File: src/rtl/ctrl_sequencer_if.sv
// Signal bundle between the control sequencer and the fetch/decode/execute datapath.
// master: sequencer side; slave: environment (memory, decoder, function units).
interface ctrl_sequencer_if #(
  parameter int NUM_FUNC = 5,
  parameter int FUNC_W   = 3
);
  logic                fetch_ack;
  logic [FUNC_W-1:0]   func;
  logic                halt;
  logic [NUM_FUNC-1:0] unit_done;
  logic                branch_taken;
  logic                resume;
  logic                fault_clr;

  logic [7:0]          state;
  logic                fetch_req;
  logic [NUM_FUNC-1:0] exec_en;
  logic                pc_inc;
  logic                pc_load;
  logic                fault;
  logic [1:0]          fault_code;
  logic [31:0]         cyc_cnt;
  logic [31:0]         instr_cnt;

  modport master (
    input  fetch_ack, func, halt, unit_done, branch_taken, resume, fault_clr,
    output state, fetch_req, exec_en, pc_inc, pc_load, fault, fault_code,
           cyc_cnt, instr_cnt
  );

  modport slave (
    output fetch_ack, func, halt, unit_done, branch_taken, resume, fault_clr,
    input  state, fetch_req, exec_en, pc_inc, pc_load, fault, fault_code,
           cyc_cnt, instr_cnt
  );
endinterface

File: src/rtl/ctrl_sequencer.sv
// One-hot Moore control sequencer: fetch/decode/execute with handshaked units, timeouts,
// branch PC load, halt/resume and sticky fault. Define SEQ_PERF_CNT_EN for cycle/instr counters.
module ctrl_sequencer #(
  parameter int                  NUM_FUNC   = 5,
  parameter int                  FUNC_W     = 3,
  parameter logic [NUM_FUNC-1:0] MULTI_MASK = 5'b10100,
  parameter int                  TMO_W      = 8,
  parameter int                  TMO_CYCLES = 200
) (
  input  logic            clk,
  input  logic            rst,
  ctrl_sequencer_if.master bus
);

  typedef enum logic [7:0] {
    S_INIT   = 8'h01,
    S_FETCH  = 8'h02,
    S_DECODE = 8'h04,
    S_EXEC   = 8'h08,
    S_INCPC  = 8'h10,
    S_LOADPC = 8'h20,
    S_HALT   = 8'h40,
    S_FAULT  = 8'h80
  } state_t;

  localparam logic [1:0] FC_NONE  = 2'd0;
  localparam logic [1:0] FC_ILLEG = 2'd1;
  localparam logic [1:0] FC_FTMO  = 2'd2;
  localparam logic [1:0] FC_XTMO  = 2'd3;

  localparam logic [TMO_W-1:0] TMO_LIMIT = TMO_W'(TMO_CYCLES - 1);

  state_t              state_q;
  state_t              state_nxt;
  logic [FUNC_W-1:0]   func_q;
  logic                func_ld;
  logic [TMO_W-1:0]    timer_q;
  logic [1:0]          fault_code_q;
  logic [1:0]          fault_code_nxt;
  logic                exec_multi;
  logic                exec_done;
  logic                tmo_hit;
  logic                func_legal;

  always_ff @(posedge clk or negedge rst) begin
    if (!rst) begin
      state_q      <= S_INIT;
      func_q       <= '0;
      timer_q      <= '0;
      fault_code_q <= FC_NONE;
    end else begin
      state_q      <= state_nxt;
      fault_code_q <= fault_code_nxt;
      if (func_ld) begin
        func_q <= bus.func;
      end
      // The wait timer restarts on every transition and only runs while parked
      // in FETCH or a waiting EXEC; it saturates so it can never wrap to zero.
      if (state_nxt != state_q) begin
        timer_q <= '0;
      end else if ((state_q == S_FETCH || state_q == S_EXEC) && (timer_q != '1)) begin
        timer_q <= timer_q + TMO_W'(1);
      end
    end
  end

  always_comb begin
    exec_multi = MULTI_MASK[func_q];
    exec_done  = !exec_multi || bus.unit_done[func_q];
    tmo_hit    = (timer_q == TMO_LIMIT);
    func_legal = (bus.func != '0) && (int'(bus.func) < NUM_FUNC);
  end

  always_comb begin
    state_nxt      = state_q;
    fault_code_nxt = fault_code_q;
    func_ld        = 1'b0;
    unique case (state_q)
      S_INIT: begin
        state_nxt = S_FETCH;
      end
      S_FETCH: begin
        if (bus.fetch_ack) begin
          state_nxt = S_DECODE;
        end else if (tmo_hit) begin
          state_nxt      = S_FAULT;
          fault_code_nxt = FC_FTMO;
        end
      end
      S_DECODE: begin
        if (bus.halt) begin
          state_nxt = S_HALT;
        end else if (!func_legal) begin
          state_nxt      = S_FAULT;
          fault_code_nxt = FC_ILLEG;
        end else begin
          func_ld   = 1'b1;
          state_nxt = S_EXEC;
        end
      end
      S_EXEC: begin
        // A done arriving in the limit cycle takes precedence over the timeout.
        if (exec_done) begin
          state_nxt = bus.branch_taken ? S_LOADPC : S_INCPC;
        end else if (tmo_hit) begin
          state_nxt      = S_FAULT;
          fault_code_nxt = FC_XTMO;
        end
      end
      S_INCPC, S_LOADPC: begin
        state_nxt = S_FETCH;
      end
      S_HALT: begin
        if (bus.resume) begin
          state_nxt = S_INCPC;
        end
      end
      S_FAULT: begin
        if (bus.fault_clr) begin
          state_nxt      = S_INIT;
          fault_code_nxt = FC_NONE;
        end
      end
      default: begin
        state_nxt      = S_INIT;
        fault_code_nxt = FC_NONE;
      end
    endcase
  end

  always_comb begin
    bus.state      = state_q;
    bus.fetch_req  = (state_q == S_FETCH);
    bus.exec_en    = (state_q == S_EXEC) ? (NUM_FUNC'(1) << func_q) : '0;
    bus.pc_inc     = (state_q == S_INCPC);
    bus.pc_load    = (state_q == S_LOADPC);
    bus.fault      = (state_q == S_FAULT);
    bus.fault_code = fault_code_q;
  end

`ifdef SEQ_PERF_CNT_EN
  logic [31:0] cyc_cnt_q;
  logic [31:0] instr_cnt_q;

  // Counters survive fault_clr; only the hardware reset zeroes them.
  always_ff @(posedge clk or negedge rst) begin
    if (!rst) begin
      cyc_cnt_q   <= '0;
      instr_cnt_q <= '0;
    end else begin
      if (!(state_q == S_INIT || state_q == S_HALT || state_q == S_FAULT)) begin
        cyc_cnt_q <= cyc_cnt_q + 32'd1;
      end
      if (state_q == S_INCPC || state_q == S_LOADPC) begin
        instr_cnt_q <= instr_cnt_q + 32'd1;
      end
    end
  end

  assign bus.cyc_cnt   = cyc_cnt_q;
  assign bus.instr_cnt = instr_cnt_q;
`else
  assign bus.cyc_cnt   = '0;
  assign bus.instr_cnt = '0;
`endif

endmodule

File: src/flat_wrapper.sv
// flat-port wrapper written by rule: the top's interface ports become plain ports
module ctrl_sequencer_flat 
#(
  parameter int                  NUM_FUNC   = 5,
  parameter int                  FUNC_W     = 3,
  parameter logic [NUM_FUNC-1:0] MULTI_MASK = 5'b10100,
  parameter int                  TMO_W      = 8,
  parameter int                  TMO_CYCLES = 200
)
  (clk, rst, bus_fetch_ack, bus_func, bus_halt, bus_unit_done, bus_branch_taken, bus_resume, bus_fault_clr, bus_state, bus_fetch_req, bus_exec_en, bus_pc_inc, bus_pc_load, bus_fault, bus_fault_code, bus_cyc_cnt, bus_instr_cnt);
  ctrl_sequencer_if #(.NUM_FUNC(NUM_FUNC), .FUNC_W(FUNC_W)) bus_i ();
  input  logic clk;
  input  logic rst;
  input wire logic [$bits(bus_i.fetch_ack)-1:0] bus_fetch_ack;
  input wire logic [$bits(bus_i.func)-1:0] bus_func;
  input wire logic [$bits(bus_i.halt)-1:0] bus_halt;
  input wire logic [$bits(bus_i.unit_done)-1:0] bus_unit_done;
  input wire logic [$bits(bus_i.branch_taken)-1:0] bus_branch_taken;
  input wire logic [$bits(bus_i.resume)-1:0] bus_resume;
  input wire logic [$bits(bus_i.fault_clr)-1:0] bus_fault_clr;
  output wire logic [$bits(bus_i.state)-1:0] bus_state;
  output wire logic [$bits(bus_i.fetch_req)-1:0] bus_fetch_req;
  output wire logic [$bits(bus_i.exec_en)-1:0] bus_exec_en;
  output wire logic [$bits(bus_i.pc_inc)-1:0] bus_pc_inc;
  output wire logic [$bits(bus_i.pc_load)-1:0] bus_pc_load;
  output wire logic [$bits(bus_i.fault)-1:0] bus_fault;
  output wire logic [$bits(bus_i.fault_code)-1:0] bus_fault_code;
  output wire logic [$bits(bus_i.cyc_cnt)-1:0] bus_cyc_cnt;
  output wire logic [$bits(bus_i.instr_cnt)-1:0] bus_instr_cnt;
  assign bus_i.fetch_ack = bus_fetch_ack;
  assign bus_i.func = bus_func;
  assign bus_i.halt = bus_halt;
  assign bus_i.unit_done = bus_unit_done;
  assign bus_i.branch_taken = bus_branch_taken;
  assign bus_i.resume = bus_resume;
  assign bus_i.fault_clr = bus_fault_clr;
  assign bus_state = bus_i.state;
  assign bus_fetch_req = bus_i.fetch_req;
  assign bus_exec_en = bus_i.exec_en;
  assign bus_pc_inc = bus_i.pc_inc;
  assign bus_pc_load = bus_i.pc_load;
  assign bus_fault = bus_i.fault;
  assign bus_fault_code = bus_i.fault_code;
  assign bus_cyc_cnt = bus_i.cyc_cnt;
  assign bus_instr_cnt = bus_i.instr_cnt;
  ctrl_sequencer #(.NUM_FUNC(NUM_FUNC), .FUNC_W(FUNC_W), .MULTI_MASK(MULTI_MASK), .TMO_W(TMO_W), .TMO_CYCLES(TMO_CYCLES)) u_core (.clk(clk), .rst(rst), .bus(bus_i));
endmodule
File: config.mk
export PLATFORM = ihp-sg13g2
export DESIGN_NAME = ctrl_sequencer_flat
export DESIGN_NICKNAME = d
export VERILOG_FILES = /design/src/rtl/ctrl_sequencer_if.sv /design/src/rtl/ctrl_sequencer.sv /design/src/flat_wrapper.sv
export SDC_FILE = /design/constraint.sdc
export NUM_CORES = 1
export LEC_CHECK = 0
export ABC_CLOCK_PERIOD_IN_PS = 2000
export BUFFER_PORTS_ARGS = -buffer_cell sg13g2_buf_2
export CORE_MARGIN = 24
export CORE_UTILIZATION = 50
export CTS_BUF_LIST = sg13g2_buf_4 sg13g2_buf_8
export DETAILED_ROUTE_END_ITERATION = 12
export GPL_TIMING_DRIVEN = 0
export PLACE_DENSITY_LB_ADDON = 0.05
export SYNTH_ARGS = -nofsm -noshare
export SYNTH_HDL_FRONTEND = slang
export SYNTH_SLANG_ARGS = --single-unit
export TNS_END_PERCENT = 10
File: constraint.sdc
create_clock -name clk -period 2 [get_ports clk]
set_input_delay 0.1 -clock clk [delete_from_list [all_inputs] [get_ports clk]]
set_output_delay 0.1 -clock clk [all_outputs]
set_load 0.005 [all_outputs]
Yosys cells after proc, flatten, opt, wreduce, memory -nomap -nowiden
Memories as Yosys holds them, arrays and structs flattened.
Cells that the tools add are included.
{"block": "word_totals", "out_inout_bits": 83, "ramBits": 0, "rom_bits": 8, "elab_cells": 64, "memories": 1, "inputBits": 15, "regBits": 21, "latchBits": 0}
{"memory": "(name not given)", "words": 8, "width": 1, "rd": 1, "rd_ports_with_merged_regs": 0, "write_ports": 0, "line": "ctrl_sequencer.sv:68", "rtl": "exec_multi = MULTI_MASK[func_q];"}
{"block": "classes", "n_eq_ne": 18, "n_reduce_logical": 10, "n_shift": 1, "mul": 0, "order_cmp": 2, "add_sub_neg": 1, "n_mux": 26, "bitwise_logic": 1, "n_div": 0}
{"operator": "$mux W8", "count": 9}
{"operator": "$pmux W8 S6", "count": 1}
{"operator": "$eq A8 B8 Y1 const B", "count": 2}
{"operator": "$mux W2", "count": 7}
{"operator": "$ne A2 B2 Y1 const B", "count": 5}
{"operator": "$pmux W2 S5", "count": 1}
{"operator": "$add A8 B1 Y8 const B", "count": 1}
{"operator": "$eq A8 B1 Y1 const B", "count": 1}
{"operator": "$eq A8 B2 Y1 const B", "count": 1}
{"operator": "$eq A8 B3 Y1 const B", "count": 1}
{"operator": "$eq A8 B4 Y1 const B", "count": 1}
{"operator": "$eq A8 B5 Y1 const B", "count": 1}
{"operator": "$eq A8 B6 Y1 const B", "count": 1}
{"operator": "$eq A8 B7 Y1 const B", "count": 1}
{"operator": "$ne A8 B8 Y1", "count": 1}
{"operator": "$ne A8 B8 Y1 const B", "count": 1}
{"operator": "$reduce_and A8 Y1", "count": 1}
{"operator": "$mux W6", "count": 1}
{"operator": "$mux W1", "count": 5}
{"operator": "$mux W5", "count": 1}
{"operator": "$shl A1 B3 Y5 const A", "count": 1}
{"operator": "$lt A3 B4 Y1 const B", "count": 1}
{"operator": "$ne A2 B1 Y1 const B", "count": 2}
{"operator": "$reduce_or A4 Y1", "count": 1}
{"operator": "9 further kinds", "count": 11}

Logic depth before layout (Yosys ltp)
Gate-level depths: netlist (run 1).
{"block": "depth", "depth_word": 8, "depth_mapped": 8, "depth_no_buf": 6}

Worst setup path before layout (run 1)
OpenSTA, ideal clock, no wires.
{"block": "synth_path", "path_type": "register to register", "from": "reg u_core.state_q[4], in the netlist u_core.bus.state[4]", "to": "reg u_core.timer_q[3]", "t_required_ns": 1.865, "period_less_slack_ns": 1.368, "path_buffers": 1, "arrival_ns": 1.233, "path_stages_with_launch": 8, "path_slack_ns": 0.632, "setup_ns": 0.135, "path_cell_list": "dfrbpq_1 nor4_2 and4_2 a22oi_1 a221oi_1 nand3b_1 buf_4 nor4_2"}
{"block": "synth_via", "elab_chain_len": 5, "elab_cells_between_ends": 20, "classes_between": "eq/ne: 9; mux: 7; reduce/logical: 4"}
{"element": "start, declared", "line": "ctrl_sequencer.sv:33", "rtl": "state_t state_q;"}
{"element": "start signal, assigned", "line": "ctrl_sequencer.sv:52", "rtl": "state_q <= state_nxt;"}
{"element": "$eq A8 B5 Y1 (tied with other cells)", "line": "ctrl_sequencer.sv:78", "rtl": "unique case (state_q)"}
{"element": "$reduce_or A3 Y1 (no line) (tied with other cells)"}
{"element": "$pmux W8 S6", "line": "ctrl_sequencer.sv:78"}
{"element": "$ne A8 B8 Y1", "line": "ctrl_sequencer.sv:59", "rtl": "if (state_nxt != state_q) begin"}
{"element": "$mux W8 or $reduce_bool A2 Y1 (tied branches)"}
{"element": "end signal, assigned", "line": "ctrl_sequencer.sv:62", "rtl": "timer_q <= timer_q + TMO_W'(1);"}
{"element": "end, declared", "line": "ctrl_sequencer.sv:37", "rtl": "logic [TMO_W-1:0] timer_q;"}
Parallel ways exist; a longest one is shown, timed or not.
A chain may end at the register's enable or synchronous reset.

Worst setup path in the final report (run 1)
{"block": "layout_path", "from": "reg u_core.state_q[1], in the netlist u_core.bus.state[1]", "to": "reg u_core.timer_q[3]"}
The elaborated chain is that of the path after synthesis.

==> results of run 1 <==
layout by cell type (no fill, tap or decap):
| master | synthesis | final |
|---|---|---|
| sg13g2_a21o_1 | 1 | 1 |
| sg13g2_a21oi_1 | 8 | 8 |
| sg13g2_a221oi_1 | 2 | 2 |
| sg13g2_a22oi_1 | 3 | 3 |
| sg13g2_and2_1 | 4 | 4 |
| sg13g2_and3_1 | 7 | 7 |
| sg13g2_and4_1 | 4 | 4 |
| sg13g2_and4_2 | 1 | 1 |
| sg13g2_buf_1 | 66 | 72 |
| sg13g2_buf_2 | 0 | 30 |
| sg13g2_buf_4 | 1 | 6 |
| sg13g2_buf_8 | 1 | 1 |
| sg13g2_dfrbpq_1 | 21 | 21 |
| sg13g2_inv_1 | 13 | 16 |
| sg13g2_mux2_1 | 5 | 5 |
| sg13g2_nand2_1 | 13 | 13 |
| sg13g2_nand2b_1 | 6 | 6 |
| sg13g2_nand3_1 | 9 | 9 |
| sg13g2_nand3b_1 | 2 | 2 |
| sg13g2_nand4_1 | 4 | 4 |
| sg13g2_nor2_1 | 19 | 19 |
| sg13g2_nor2b_1 | 3 | 3 |
| sg13g2_nor3_1 | 8 | 8 |
| sg13g2_nor4_1 | 6 | 6 |
| sg13g2_nor4_2 | 2 | 2 |
| sg13g2_o21ai_1 | 12 | 12 |
| sg13g2_or2_1 | 2 | 2 |
| sg13g2_or2_2 | 1 | 1 |
| sg13g2_tielo | 1 | 64 |
| sg13g2_xnor2_1 | 2 | 2 |
| sg13g2_xor2_1 | 5 | 5 |
power by group through the flow:
stage	registers, W	clock network, W	logic, W
floorplan	0.000690	0	0.000352
global placement	0.000698	0	0.000459
detailed placement	0.000701	0	0.000468
CTS	0.000692	0.000196	0.000472
global route	0.000699	0.000213	0.000542
finish	0.000692	0.000193	0.000482
kinds of logic after synthesis:
group	count (synthesis)	synth area share
xor gates and xnor gates	7	0.0345
buffers and inverters	81	0.200
AOI/OAI and AO/OA	26	0.0868
and+or+nand+nor	91	0.297
other	1	0.00246
muxes	5	0.0308
DFF	21	0.349
layout make-up:
class | count | area [um^2] | share of cell area
clock buffer | 5 | 72.6 | 0.0191
timing repair buffer | 36 | 316 | 0.0829
tie | 64 | 464 | 0.122
multi-input combinational | 129 | 1320 | 0.347
sequential | 21 | 1030 | 0.270
inverter | 13 | 70.8 | 0.0186
clock inverter | 3 | 16.3 | 0.00429
buffer | 68 | 517 | 0.136
routing by layer:
layer,routed length [um],up-vias,share of wire
Metal1,-,884,-
Metal2,3170,675,0.45
Metal3,3800,31,0.54
Metal4,110,0,0.016
Metal5,0,-,0
Yosys cell counts, drive strengths merged, types with 2 or more instances:
cell / number / share of area
buf: 68 / 0.18
dfrbpq: 21 / 0.35
nor2: 19 / 0.047
inv: 13 / 0.024
nand2: 13 / 0.032
o21ai: 12 / 0.037
nand3: 9 / 0.028
a21oi: 8 / 0.025
nor3: 8 / 0.025
nor4: 8 / 0.037
and3: 7 / 0.030
nand2b: 6 / 0.018
and4: 5 / 0.025
mux2: 5 / 0.031
xor2: 5 / 0.025
and2: 4 / 0.012
nand4: 4 / 0.015
a22oi: 3 / 0.011
nor2b: 3 / 0.0092
or2: 3 / 0.0099
a221oi: 2 / 0.0099
nand3b: 2 / 0.0086
xnor2: 2 / 0.0099
per-stage QoR:
stage,power [W],hold WS [ns],area (um^2),instances,setup WS (ns)
finish,0.00137,0.0652,3810,339,0.302
floorplan,0.00104,0.181,3400,295,0.632
detailed placement,0.00117,0.257,3720,331,0.339
CTS,0.00136,0.0601,3810,339,0.319
global placement,0.00116,0.254,3680,325,0.434
global route,0.00145,0.0526,3810,339,0.139
state kept, by name, summed over array words and instances, names as in the netlist:
name and count:
u_core.bus.state 8, u_core.func_q 3, u_core.bus.fault_code 2, u_core.timer_q 8
critical path, cell delays in order, from the launching register on:
cell and delay, ns:
sg13g2_dfrbpq_1 0.21, sg13g2_buf_8 0.09, sg13g2_buf_1 0.14, sg13g2_nor4_1 0.26
sg13g2_and2_1 0.16, sg13g2_a22oi_1 0.14, sg13g2_a221oi_1 0.18, sg13g2_nand3b_1 0.14
sg13g2_buf_4 0.13, sg13g2_nor4_2 0.13
worst paths after layout:
kind	end	cells past startpoint	start	slack, ns
max	u_core.timer_q[3]	9	u_core.bus.state[1]	0.30
max reg2reg	u_core.timer_q[3]	9	u_core.bus.state[1]	0.30
min reg2reg	u_core.bus.fault_code[0]	1	u_core.bus.fault_code[0]	0.32
min in group asynchronous	u_core.bus.state[5]	2	rst	0.21
max in group asynchronous	u_core.bus.state[4]	3	rst	1.48
min	u_core.bus.state[5]	3	bus_branch_taken	0.07
==> results.txt, run 1 <==
* Grt ovf: 0
- No sink is reached through more buffers than the 2 on the longest clock path.
- For this run, global-route usage on Metal2 was measured as 0.130.
- Data on the critical path is required at its endpoint by roughly 2 ns.
- Initial core utilization: 0.538
- The analysis attributes to net switching a power of 0.000396 W.
- Number of max-fanout violations in the final report: 0
- Entering global routing, the biggest net connects 9 pins.
- Root buf cell: sg13g2_buf_4
* Final net count: 353
* Number of instances in the synthesized netlist: 232
* Post-detail-place hpwl: 5970 um
* Number of global-route vias before repair: 1624
* Warnings from Yosys: 1
- Total number of clock tree sinks: 21
* Endpoints failing setup: 0
- In the routed layout, each cell is associated on average with a via count of around 4.7.
- Final hold violation count: 0
- Fill cell count: slightly above 300
- Gates resized during post-CTS repair numbered 0.
- Die X-Extent: 125 um
* Pin slew with the least headroom to its limit: ~0.3 ns
- Remaining antenna violation count after routing: 0
- Along the worst path, the maximum fanout reaches 8.
- In this run, distinct cell masters in the synthesized netlist total 30.
- DR WL/cell: 20.9 um
* Cts bufs inserted: 5
* Most used DFF post-synth: sg13g2_dfrbpq_1
- For this block, the initial DRC count from the detailed router was 79.
* Number of vias after detailed routing: 1590
- Worst setup path category: register to register
- Result of the run: finished, final reports clean
- The smallest clock period supported by the final layout is computed as 1.70 ns.
- Setup repair after global routing left no endpoint under its margin.
- The share of the Yosys chip area taken by registers is 0.349.
* Depth of the CTS H-tree: 2
* Maxcap violations: 0
- Across the routed clock network, the largest skew measured is 0.00461 ns.
- Total core area: 0.00548 mm^2
- The initial antenna violation count is 0.
- TritonCTS built the clock tree.
* Power share of the sequential group: 0.506
* Number of placement rows: 19
- Slew HR: 0.879
- The die is 125 um tall.
* Maximum frequency from static timing analysis: 0.589 GHz
* Count of hold buffers inserted by post-cts repair: 0
- Final weighted congestion of routability-driven global placement: 0.565
- Pwr dens: around 360 mW/mm^2
- The worst setup path is captured at a register.
- Insertion delay of the later-clocked pin in the worst-skew pair: approximately 0.19 ns
- Fin util: 0.695
* Metal3 Usage GRT: 0.115
- First-pass GRT wire length: 10600 um
- Final Max Tran Viols: 0
* Pleak: roughly 120 nW
* Area of the die: ~0.016 mm^2
- In the global route stage, overall resource usage came out at 0.0611.
- Area overhead of the layout relative to synthesis: 29.2%
* Final worst path period share: 0.849
- Clock-pin slew was measured on the worst setup and hold paths at 0.05 ns.
- Of the cells placed in the final design, the portion with a size suffix greater than 1 is 0.121.
- Synth Register Bits: 21
- Count of buffers inserted at the top-level ports: 30
* Clock Power Share: 0.141
- The routed design has 7080 um of wire.
- Of the total power, combinational logic draws 0.353.
- # DRC: 0
- The layer flagged by global routing as most heavily used is Metal2.
* Antenna fix cells: 0
* Setup_tns: 0 ns
* Area of the mapped netlist: roughly 0.003 mm^2
- N_taps: 0
- The average instance in the mapped netlist occupies 12.7 um^2.
* Worst Setup Start Kind: register
- Switching part of the total power: 0.289
* Count of TritonRoute iterations in the first routing pass: 4
- At the worst endpoint, the arrival time is about 1.8 ns.
- The worst-case IR drop observed on VDD is about 5600 uV.
* GRT Metal4 Usage: 0
- Cell internal power was estimated by the tool at between 0.0009 and 0.001 W.
- Buffers added to address setup during post-CTS repair amount to 0.
- The path class of the tightest hold or removal check is input port to register.
- For this design the top-level I/O count stands at 98.
Note: power is estimated with default switching activity, not from simulation.
==> run 2, diff against run 1 <==
--- a/config.mk
+++ b/config.mk
@@ -5,10 +5,11 @@
 export SDC_FILE = /design/constraint.sdc
 export NUM_CORES = 1
 export LEC_CHECK = 0
-export ABC_CLOCK_PERIOD_IN_PS = 2000
+export ABC_AREA = 1
+export ABC_CLOCK_PERIOD_IN_PS = 1650
 export BUFFER_PORTS_ARGS = -buffer_cell sg13g2_buf_2
 export CORE_MARGIN = 24
-export CORE_UTILIZATION = 50
+export CORE_UTILIZATION = 49
 export CTS_BUF_LIST = sg13g2_buf_4 sg13g2_buf_8
 export DETAILED_ROUTE_END_ITERATION = 12
 export GPL_TIMING_DRIVEN = 0
==> constraint.sdc (replaced) <==
create_clock -name clk -period 1.65 [get_ports clk]
set_input_delay 0.0825 -clock clk [delete_from_list [all_inputs] [get_ports clk]]
set_output_delay 0.0825 -clock clk [all_outputs]
set_load 0.005 [all_outputs]
==> run 2 against run 1 <==
- wire length shrank 1.5%
- synthesized area grew 0.99%
- synthesized cell count grew 12%
- cell count grew 7.7%
- register-to-register slack lost 0.02 ns
- critical endpoint is now u_core.timer_q[4]
- clock skew grew 0.0015 ns
- first-iteration DRC count shrank 3.8%
==> results.txt, run 2 <==
- Register Area: 0.00103 mm^2 (unchanged)
* Pwr dens: 435 mW/mm^2 (+21%)
- Highest layer used for signal routing: Metal4
* N_taps: 0 (unchanged)
- Worst setup path category: register to register
* Depth of the CTS H-tree: 2 (unchanged)
- Number of instances in the synthesized netlist: 259 (+12%)
- Number of vias after detailed routing: 1554 (-2.3%)
- HP Class: input port to register
- The area of the multi-input gates was 0.00131 mm^2 (-1.2%).
* Period minus WS final: 1.36 ns (-0.334 ns)
* Number of primary I/O pins: 98 (unchanged)
- The total number of clock tree sinks was 21 (unchanged).
* Largest net degree at the start of global routing: 9 (unchanged)
* Buffers from clock root to sink, at most: 2 (unchanged)
- The arrival time reported for the critical path endpoint was 1.44 ns (-0.31 ns).
* Most used DFF post-synth: sg13g2_dfrbpq_1
* Cell types with the largest area share after synthesis: sg13g2_dfrbpq_1, sg13g2_buf_1, sg13g2_nand2_1
- Final weighted congestion of routability-driven global placement: 0.570 (+0.89%)
- The setup total negative slack is 0 ns (unchanged).
- The worst-case headroom to the max-slew limit was 0.901 (+0.0218).
- Family of cells with the greatest summed delay on the critical path: simple AND/OR/NAND/NOR gates
- Area overhead of the layout relative to synthesis: 28.7%
* CP Max Fanout: 6 (-2)
- CP bufs+invs: 1 (-2)
- The initial standard-cell utilization of the core came to 0.533 (-0.00476).
* DRT Metal2 WL: 3580 um (+13%)
- Number of global-route vias before repair: 1619 (-0.31%)
* RR Startpoint: u_core.bus.state[4]
* Portion of synthesized cell area occupied by the leading cell type: 0.346 (-0.00341)
- The number of nets in the final layout was 379 (+7.4%).
- CTS tree: built
* Highest-count cells in the layout ignoring fill and taps: sg13g2_buf_1, sg13g2_tielo, sg13g2_nand2_1
* Setup crit start: u_core.bus.state[4]
* Drt first-iter violations: 76 (-3.8%)
- The fraction of layout instances using a drive strength above 1 is 0.159 (+0.0380).
* Avg Inst Size Synth: 11.5 um^2 (-9.5%)
- The sequential-to-total area share from yosys stat came to 0.346 (-0.00341).
- Final hold violation count: 0 (unchanged)
- Max VDD drop: 5120 uV (-8.9%)
* Worst Setup Start Kind: register
* Final cell count without fillers: 365 (+7.7%)
- Count of TritonRoute iterations in the first routing pass: 4 (unchanged)
- Number of placement rows: 19 (unchanged)
- The cell total after placement was 357 (+7.9%).
* Leading area contributor after synthesis: sg13g2_dfrbpq_1
- Count of buffers inserted at the top-level ports: 30 (unchanged)
- The count of endpoints failing setup in the final report was 0 (unchanged).
- The average vias per placed instance was 4.26 (-9.2%).
- Warnings from Yosys: 1 (unchanged)
- Metal4 wire len: 75 um (-32%)
- Unrepaired setup endpoints after global routing: false
- Antenna fix cells: 0 (unchanged)
- The slew at the pin closest to its max-slew limit was 0.249 ns (-0.0546 ns).
- Number of max-fanout violations in the final report: 0 (unchanged)
* Max Clock Skew: 0.00606 ns (+0.00146 ns)
- Total core area: 0.00558 mm^2 (+1.9%)
- Result of the run: finished, final reports clean
- Area of the mapped netlist: 0.00298 mm^2 (+0.99%)
- In this run the most critical hold path is launched from bus_branch_taken.
- The die width came to 126 um (+0.93%).
- Endpoint kind of the worst setup timing path: register
- The detailed-route DRC error count is 0 (unchanged).
- The number of slew-limit violations in the final report is 0 (unchanged).
- Maximum frequency from static timing analysis: 0.733 GHz (+24%)
- Die Span Y: 126 um (+0.93%)
- Post-synth cell types: 25 (-17%)
- The number of gates resized after cts is 0 (unchanged).
* Cts bufs inserted: 5 (unchanged)
- Ranked by instance count, the synthesized netlist is headed by sg13g2_buf_1, sg13g2_nand2_1, sg13g2_nor2_1, sg13g2_dfrbpq_1, sg13g2_inv_1.
- Among all cell types in the netlist, the one instantiated most often is sg13g2_buf_1.
- Cells traversed along the worst timing path: nor2_2 -> nand2_2 -> nor2_2 -> nor2_2 -> inv_2 -> nand2_2 -> nor2b_1 -> xor2_1 -> nor2b_2
- The total length of routed wires is 6970 um (-1.5%).
* Post CTS Setup Buffer Count: 0 (unchanged)
* Clock-pin slew on the worst setup and hold paths: 0.05 ns (about the same)
- The cell that appears most often on the critical path is sg13g2_nor2_2.
* Area of the die: 0.0159 mm^2 (+1.9%)
- The insertion delay to the later sink of the worst-skew pair is 0.19 ns (about the same).
* Remaining antenna violation count after routing: 0 (unchanged)
- DR WL/cell: 19.1 um (-8.5%)
- Global Route Usage Sum: 0.0609 (-0.000192)
* Count of hold buffers inserted by post-cts repair: 0 (unchanged)
* Synth Register Bits: 21 (unchanged)
- Grt ovf: 0 (unchanged)
* Commonest non-fill, non-tap cell in the layout: sg13g2_buf_1
- Initial antenna violation count: 0 (unchanged)
* Maxcap violations: 0 (unchanged)
* CP max-delay cell: sg13g2_dfrbpq_1
* Final worst path period share: 0.827 (-0.0223)
* First-pass GRT wire length: 10600 um (-0.41%)
* Metal3 Routed Length: 3320 um (-13%)
* Root buf cell: sg13g2_buf_4
- The maximum single-stage delay on the critical path is 0.21 ns (-0.05 ns).
- The static leakage came to 120 nW (+1.1%).
- Worst path required time: 1.73 ns (-0.32 ns)
- The sum of net half-perimeters after detailed placement came to 6060 um (+1.5%).
- The filler cell count came to 333 (+10%).
==> run 2: changes by cell type after synthesis, moves of 3 or more <==
cell	delta
sg13g2_mux2_1	-5
sg13g2_and4_1	-4
sg13g2_nor2b_1	+6
sg13g2_nor3_1	-3
sg13g2_nor2_1	+7
sg13g2_and3_1	-7
sg13g2_nor2_2	+7
sg13g2_and2_1	-4
sg13g2_nor2b_2	+10
sg13g2_xor2_1	-3
sg13g2_nand2_1	+30
sg13g2_o21ai_1	-7
sg13g2_inv_1	+8
==> run 2: path summary, 6_finish.rpt <==
path / endpoint / slack [ns] / cells past startpoint
max: u_core.timer_q[4] / 0.29 / 9
min: u_core.bus.state[4] / 0.03 / 2
max reg2reg: u_core.timer_q[4] / 0.29 / 9
min reg2reg: u_core.bus.fault_code[0] / 0.29 / 2
max in group asynchronous: u_core.bus.state[6] / 1.15 / 3
min in group asynchronous: u_core.bus.state[7] / 0.18 / 2
==> run 2: kinds of logic (layout without fill, tap and decap cells) <==
logic type / count (synthesis) / in the layout / share of synthesized area
AOI/OAI and AO/OA: 16 / 16 / 0.0500
DFF: 21 / 21 / 0.346
xor gates and xnor gates: 4 / 4 / 0.0195
other: 1 / 64 / 0.00244
and+or+nand+nor: 127 / 127 / 0.370
buffers and inverters: 90 / 133 / 0.213
==> run 2: final cells by class <==
type / instances / share of cell area
buffer: 67 / 0.131
clock buffer: 5 / 0.0189
clock inverter: 3 / 0.00426
inverter: 23 / 0.0346
multi-input combinational: 147 / 0.341
sequential: 21 / 0.269
tie: 64 / 0.121
timing repair buffer: 35 / 0.0805
==> run 2: report_power, final <==
part           internal, W  total [W]  switching, W
Clock             0.000117   0.000240      0.000123
Sequential        0.000795   0.000844     0.0000487
Combinational     0.000237   0.000582      0.000345
Total              0.00115    0.00167      0.000516
==> run 2: through the flow <==
| step | worst slack, ns | power [W] | hold WS, ns | cell area (um^2) | utilization |
|---|---|---|---|---|---|
| 2_1_floorplan | 0.481 | 0.00127 | 0.164 | 3430 | - |
| 3_3_place_gp | 0.341 | 0.00141 | 0.234 | 3710 | 0.663 |
| 3_5_place_dp | 0.325 | 0.00142 | 0.233 | 3740 | 0.670 |
| 4_1_cts | 0.294 | 0.00166 | 0.0238 | 3830 | 0.686 |
| 5_1_grt | 0.129 | 0.00178 | 0.0166 | 3830 | 0.686 |
| 6_report | 0.286 | 0.00167 | 0.0292 | 3830 | 0.686 |
==> run 2: metal layers <==
metal / global-route usage / vias up
Metal5: 0 / -
Metal4: 0 / 0
Metal3: 0.100 / 17
Metal2: 0.149 / 628
Metal1: - / 909
==> run 3, diff against run 2 <==
--- a/config.mk
+++ b/config.mk
@@ -6,10 +6,10 @@
 export NUM_CORES = 1
 export LEC_CHECK = 0
 export ABC_AREA = 1
-export ABC_CLOCK_PERIOD_IN_PS = 1650
+export ABC_CLOCK_PERIOD_IN_PS = 1170
 export BUFFER_PORTS_ARGS = -buffer_cell sg13g2_buf_2
 export CORE_MARGIN = 24
-export CORE_UTILIZATION = 49
+export CORE_UTILIZATION = 44
 export CTS_BUF_LIST = sg13g2_buf_4 sg13g2_buf_8
 export DETAILED_ROUTE_END_ITERATION = 12
 export GPL_TIMING_DRIVEN = 0
==> constraint.sdc (replaced) <==
create_clock -name clk -period 1.17 [get_ports clk]
set_input_delay 0.0585 -clock clk [delete_from_list [all_inputs] [get_ports clk]]
set_output_delay 0.0585 -clock clk [all_outputs]
set_load 0.005 [all_outputs]
==> run 3 against run 2 <==
- the flow now finishes with violations (setup timing)
- clock power is 42% higher
- utilization is 3.9 points lower
- sequential share of layout area is 2.1 points lower
- largest cell class unchanged
- highest routed layer unchanged
==> results.txt, run 3 (synthesis gave the netlist of run 2 again) <==
* Clock Power Share: 0.130 (-0.014)
- The number of buffer cells added on primary ports came to 30 (unchanged).
- Final worst path period share: 1.14 (+0.310)
- The sequential share of power was 0.461 (-0.046).
- The detailed-routing iteration count for the pre-antenna-repair pass is 4 (unchanged).
* DR WL/cell: 18.3 um (-3.9%)
- Worst Setup Start Kind: register
- The die footprint is 0.0170 mm^2 (+7.0%).
- Unrepaired setup endpoints after global routing: true
- The insertion delay to the later sink of the worst-skew pair is 0.20 ns (about the same).
- GRT Metal4 Usage: 0 (unchanged)
- The global-route wire length before repair is 11000 um (+4.2%).
- The cell total after placement was 357 (unchanged).
* Max Clock Skew: 0.00837 ns (+0.00231 ns)
* Pleak: 157 nW (+31%)
- Setup_tns: -1.63 ns (-1.63 ns)
- The count of boundary I/O pins is 98 (unchanged).
- # DRC: 0 (unchanged)
- Slew HR: 0.903 (+0.00238)
* Maximum frequency from static timing analysis: 0.752 GHz (+2.6%)
- The number of buffers on the longest clock path came to 2 (unchanged).
- The count of endpoints failing setup in the final report was 16 (+16).
- The number of global-route vias before repair came to 1730 (+6.9%).
- The final worst slack was -0.160 ns (-0.446 ns).
- Overall Power: 0.00261 W (+57%)
- Number of max-fanout violations in the final report: 0 (unchanged)
- Antenna fix cells: 0 (unchanged)
* Number of placement rows: 21 (+2)
* Final std cell area, no fill: 0.00421 mm^2 (+10%)
* Die Span Y: 130 um (+3.4%)
- Worst setup path category: register to register
- The power dissipated by switching net loads came to 0.000824 W (+60%).
* Remaining antenna violation count after routing: 0 (unchanged)
- The standard cell area after detailed placement came to 0.00374 mm^2 (unchanged).
* Share of final-layout standard cells stronger than drive strength 1: 0.214 (+0.0556)
- The count of non-filler cells in the finished layout is 401 (+9.9%).
- Switching part of the total power: 0.315 (+0.00551)
- STA classifies the critical path endpoint as a register.
* Highest-count cells in the layout ignoring fill and taps: sg13g2_buf_1, sg13g2_tielo, sg13g2_nand2_1
- The pin count of the biggest net entering global routing is 9 (unchanged).
* Clock-pin slew on the worst setup and hold paths: 0.05 ns (about the same)
- The total via count after detailed routing came to 1717 (+10%).
* Post-detail-place hpwl: 5960 um (-1.6%)
* Pin slew with the least headroom to its limit: 0.243 ns (-0.00596 ns)
- Global routing Metal2 resource utilization: 0.135 (-0.0134)
- Drt first-iter violations: 55 (-28%)
- Maxcap violations: 0 (unchanged)
- Final weighted congestion of routability-driven global placement: 0.552 (-3.1%)
- The number of nets in the final layout came to 415 (+9.5%).
- Initial core utilization: 0.457 (-0.0761)
- The final global-route overflow total was 0 (unchanged).
- Max VDD drop: 9410 uV (+84%)
* Worst-case register-to-register setup slack: -0.16 ns (-0.45 ns)
- Worst slack at placement: -0.163 ns (-0.488 ns)
* CTS tree: built
- Pwr dens: 620 mW/mm^2 (+43%)
- Result of the run: complete, but fails checks
- The number of slew-limit violations in the final report was 0 (unchanged).
- Die X-Extent: 130 um (+3.4%)
- The total length of routed wires was 7360 um (+5.5%).
- Leaving out fill and tap cells, the most frequent cell in the layout is sg13g2_buf_1.
- Root buf cell: sg13g2_buf_4
- Violations in the final reports: setup timing
* Busiest metal layer after global routing: Metal2
* Number of vias per cell: 4.28 (+0.57%)
- N_taps: 0 (unchanged)
- Cts bufs inserted: 5 (unchanged)
- Power share of the combinational group: 0.409 (+0.060)
- CP Max Fanout: 6 (unchanged)
- Metal3 Usage GRT: 0.0996 (-0.000746)
- Compared with the post-synthesis result, the final layout area differs by 41.6%.
- Total number of clock tree sinks: 21 (unchanged)
- HP Class: input port to register
* Global Route Usage Sum: 0.0578 (-0.00314)
- The standard cell core area came to 0.00652 mm^2 (+17%).
* Fill cell count: 389 (+17%)
- The cell-internal power is 0.00179 W (+56%).
- Depth of the CTS H-tree: 2 (unchanged)
- Worst path required time: 1.23 ns (-0.50 ns)
* Crit path DAT: 1.39 ns (-0.05 ns)
* Initial antenna violation count: 0 (unchanged)
- Final hold violation count: 0 (unchanged)
* Period minus WS final: 1.33 ns (-0.0340 ns)
## run 3: changes by cell type in the layout (fill, tap and decap cells not counted), moves of 2 or more
cell / delta
sg13g2_nor3_2: +2
sg13g2_inv_1: -3
sg13g2_dfrbpq_1: -8
sg13g2_nor2_1: -3
sg13g2_nor2b_1: -2
sg13g2_nand2_2: +7
sg13g2_inv_2: +3
sg13g2_dfrbpq_2: +8
sg13g2_buf_8: +2
sg13g2_nand2_1: -7
sg13g2_nor3_1: -2
sg13g2_buf_1: +32
sg13g2_nor2b_2: +2
sg13g2_nor2_2: +3
## run 3: per-layer routing
layer	vias up	routed length, um
Metal2	699	3570
Metal4	0	186
Metal1	983	-
Metal5	-	0
Metal3	35	3600
## run 3: what timing repair did
action / 4_1_cts / 5_1_grt
pin swaps: 15 / 3
gates cloned: 0 / 0
hold buffers: 1 / 0
endpoints found under the hold margin: 1 / 0
setup endpoints to repair: 15 / 17
gates resized for setup: 28 / 2
setup buffers: 34 / 1
## run 3: critical path, stage by stage (launching register included)
cell             delay (ns)
sg13g2_dfrbpq_2        0.20
sg13g2_nor2_2          0.08
sg13g2_nand2_2         0.13
sg13g2_buf_1           0.11
sg13g2_nor2_2          0.10
sg13g2_inv_2           0.05
sg13g2_buf_1           0.06
sg13g2_buf_1           0.06
sg13g2_buf_1           0.06
sg13g2_nor2_1          0.08
sg13g2_nand3b_1        0.13
sg13g2_nand2_1         0.07
sg13g2_o21ai_1         0.05
## run 3: power by group through the flow
stage,clock network [W],logic (W),registers (W)
after floorplan,0,0.000602,0.00119
after global placement,0,0.000795,0.00120
after detailed placement,0,0.000812,0.00120
after CTS,0.000347,0.00103,0.00120
after global routing,0.000377,0.00120,0.00121
final,0.000341,0.00107,0.00120
## run 3: path summary, 6_finish.rpt
check,cells past startpoint,from,end
worst max-delay path,12,u_core.bus.state[4],u_core.bus.fault_code[0]
worst max register to register,12,u_core.bus.state[4],u_core.bus.fault_code[0]
max in group asynchronous,3,rst,u_core.bus.state[6]
worst min register to register,2,u_core.bus.fault_code[1],u_core.bus.fault_code[1]
worst min-delay path,3,bus_func[0],u_core.func_q[0]
min in group asynchronous,2,rst,u_core.bus.state[5]
## run 3: metrics by stage
| stage | utilization | hold slack, ns |
|---|---|---|
| 3_3_place_gp | 0.569 | 0.208 |
| 3_5_place_dp | 0.574 | 0.211 |
| 4_1_cts | 0.644 | 0.0362 |
| 5_1_grt | 0.647 | 0.0384 |
| 2_1_floorplan | - | 0.140 |
| 6_report | 0.647 | 0.0446 |
## run 3: layout make-up
class	instances	area, um^2	area share
buffer	67	510	0.121
clock buffer	5	72.6	0.0172
clock inverter	3	16.3	0.00388
inverter	23	138	0.0327
multi-input combinational	147	1360	0.324
sequential	21	1040	0.248
tie	64	464	0.110
timing repair buffer	71	604	0.143
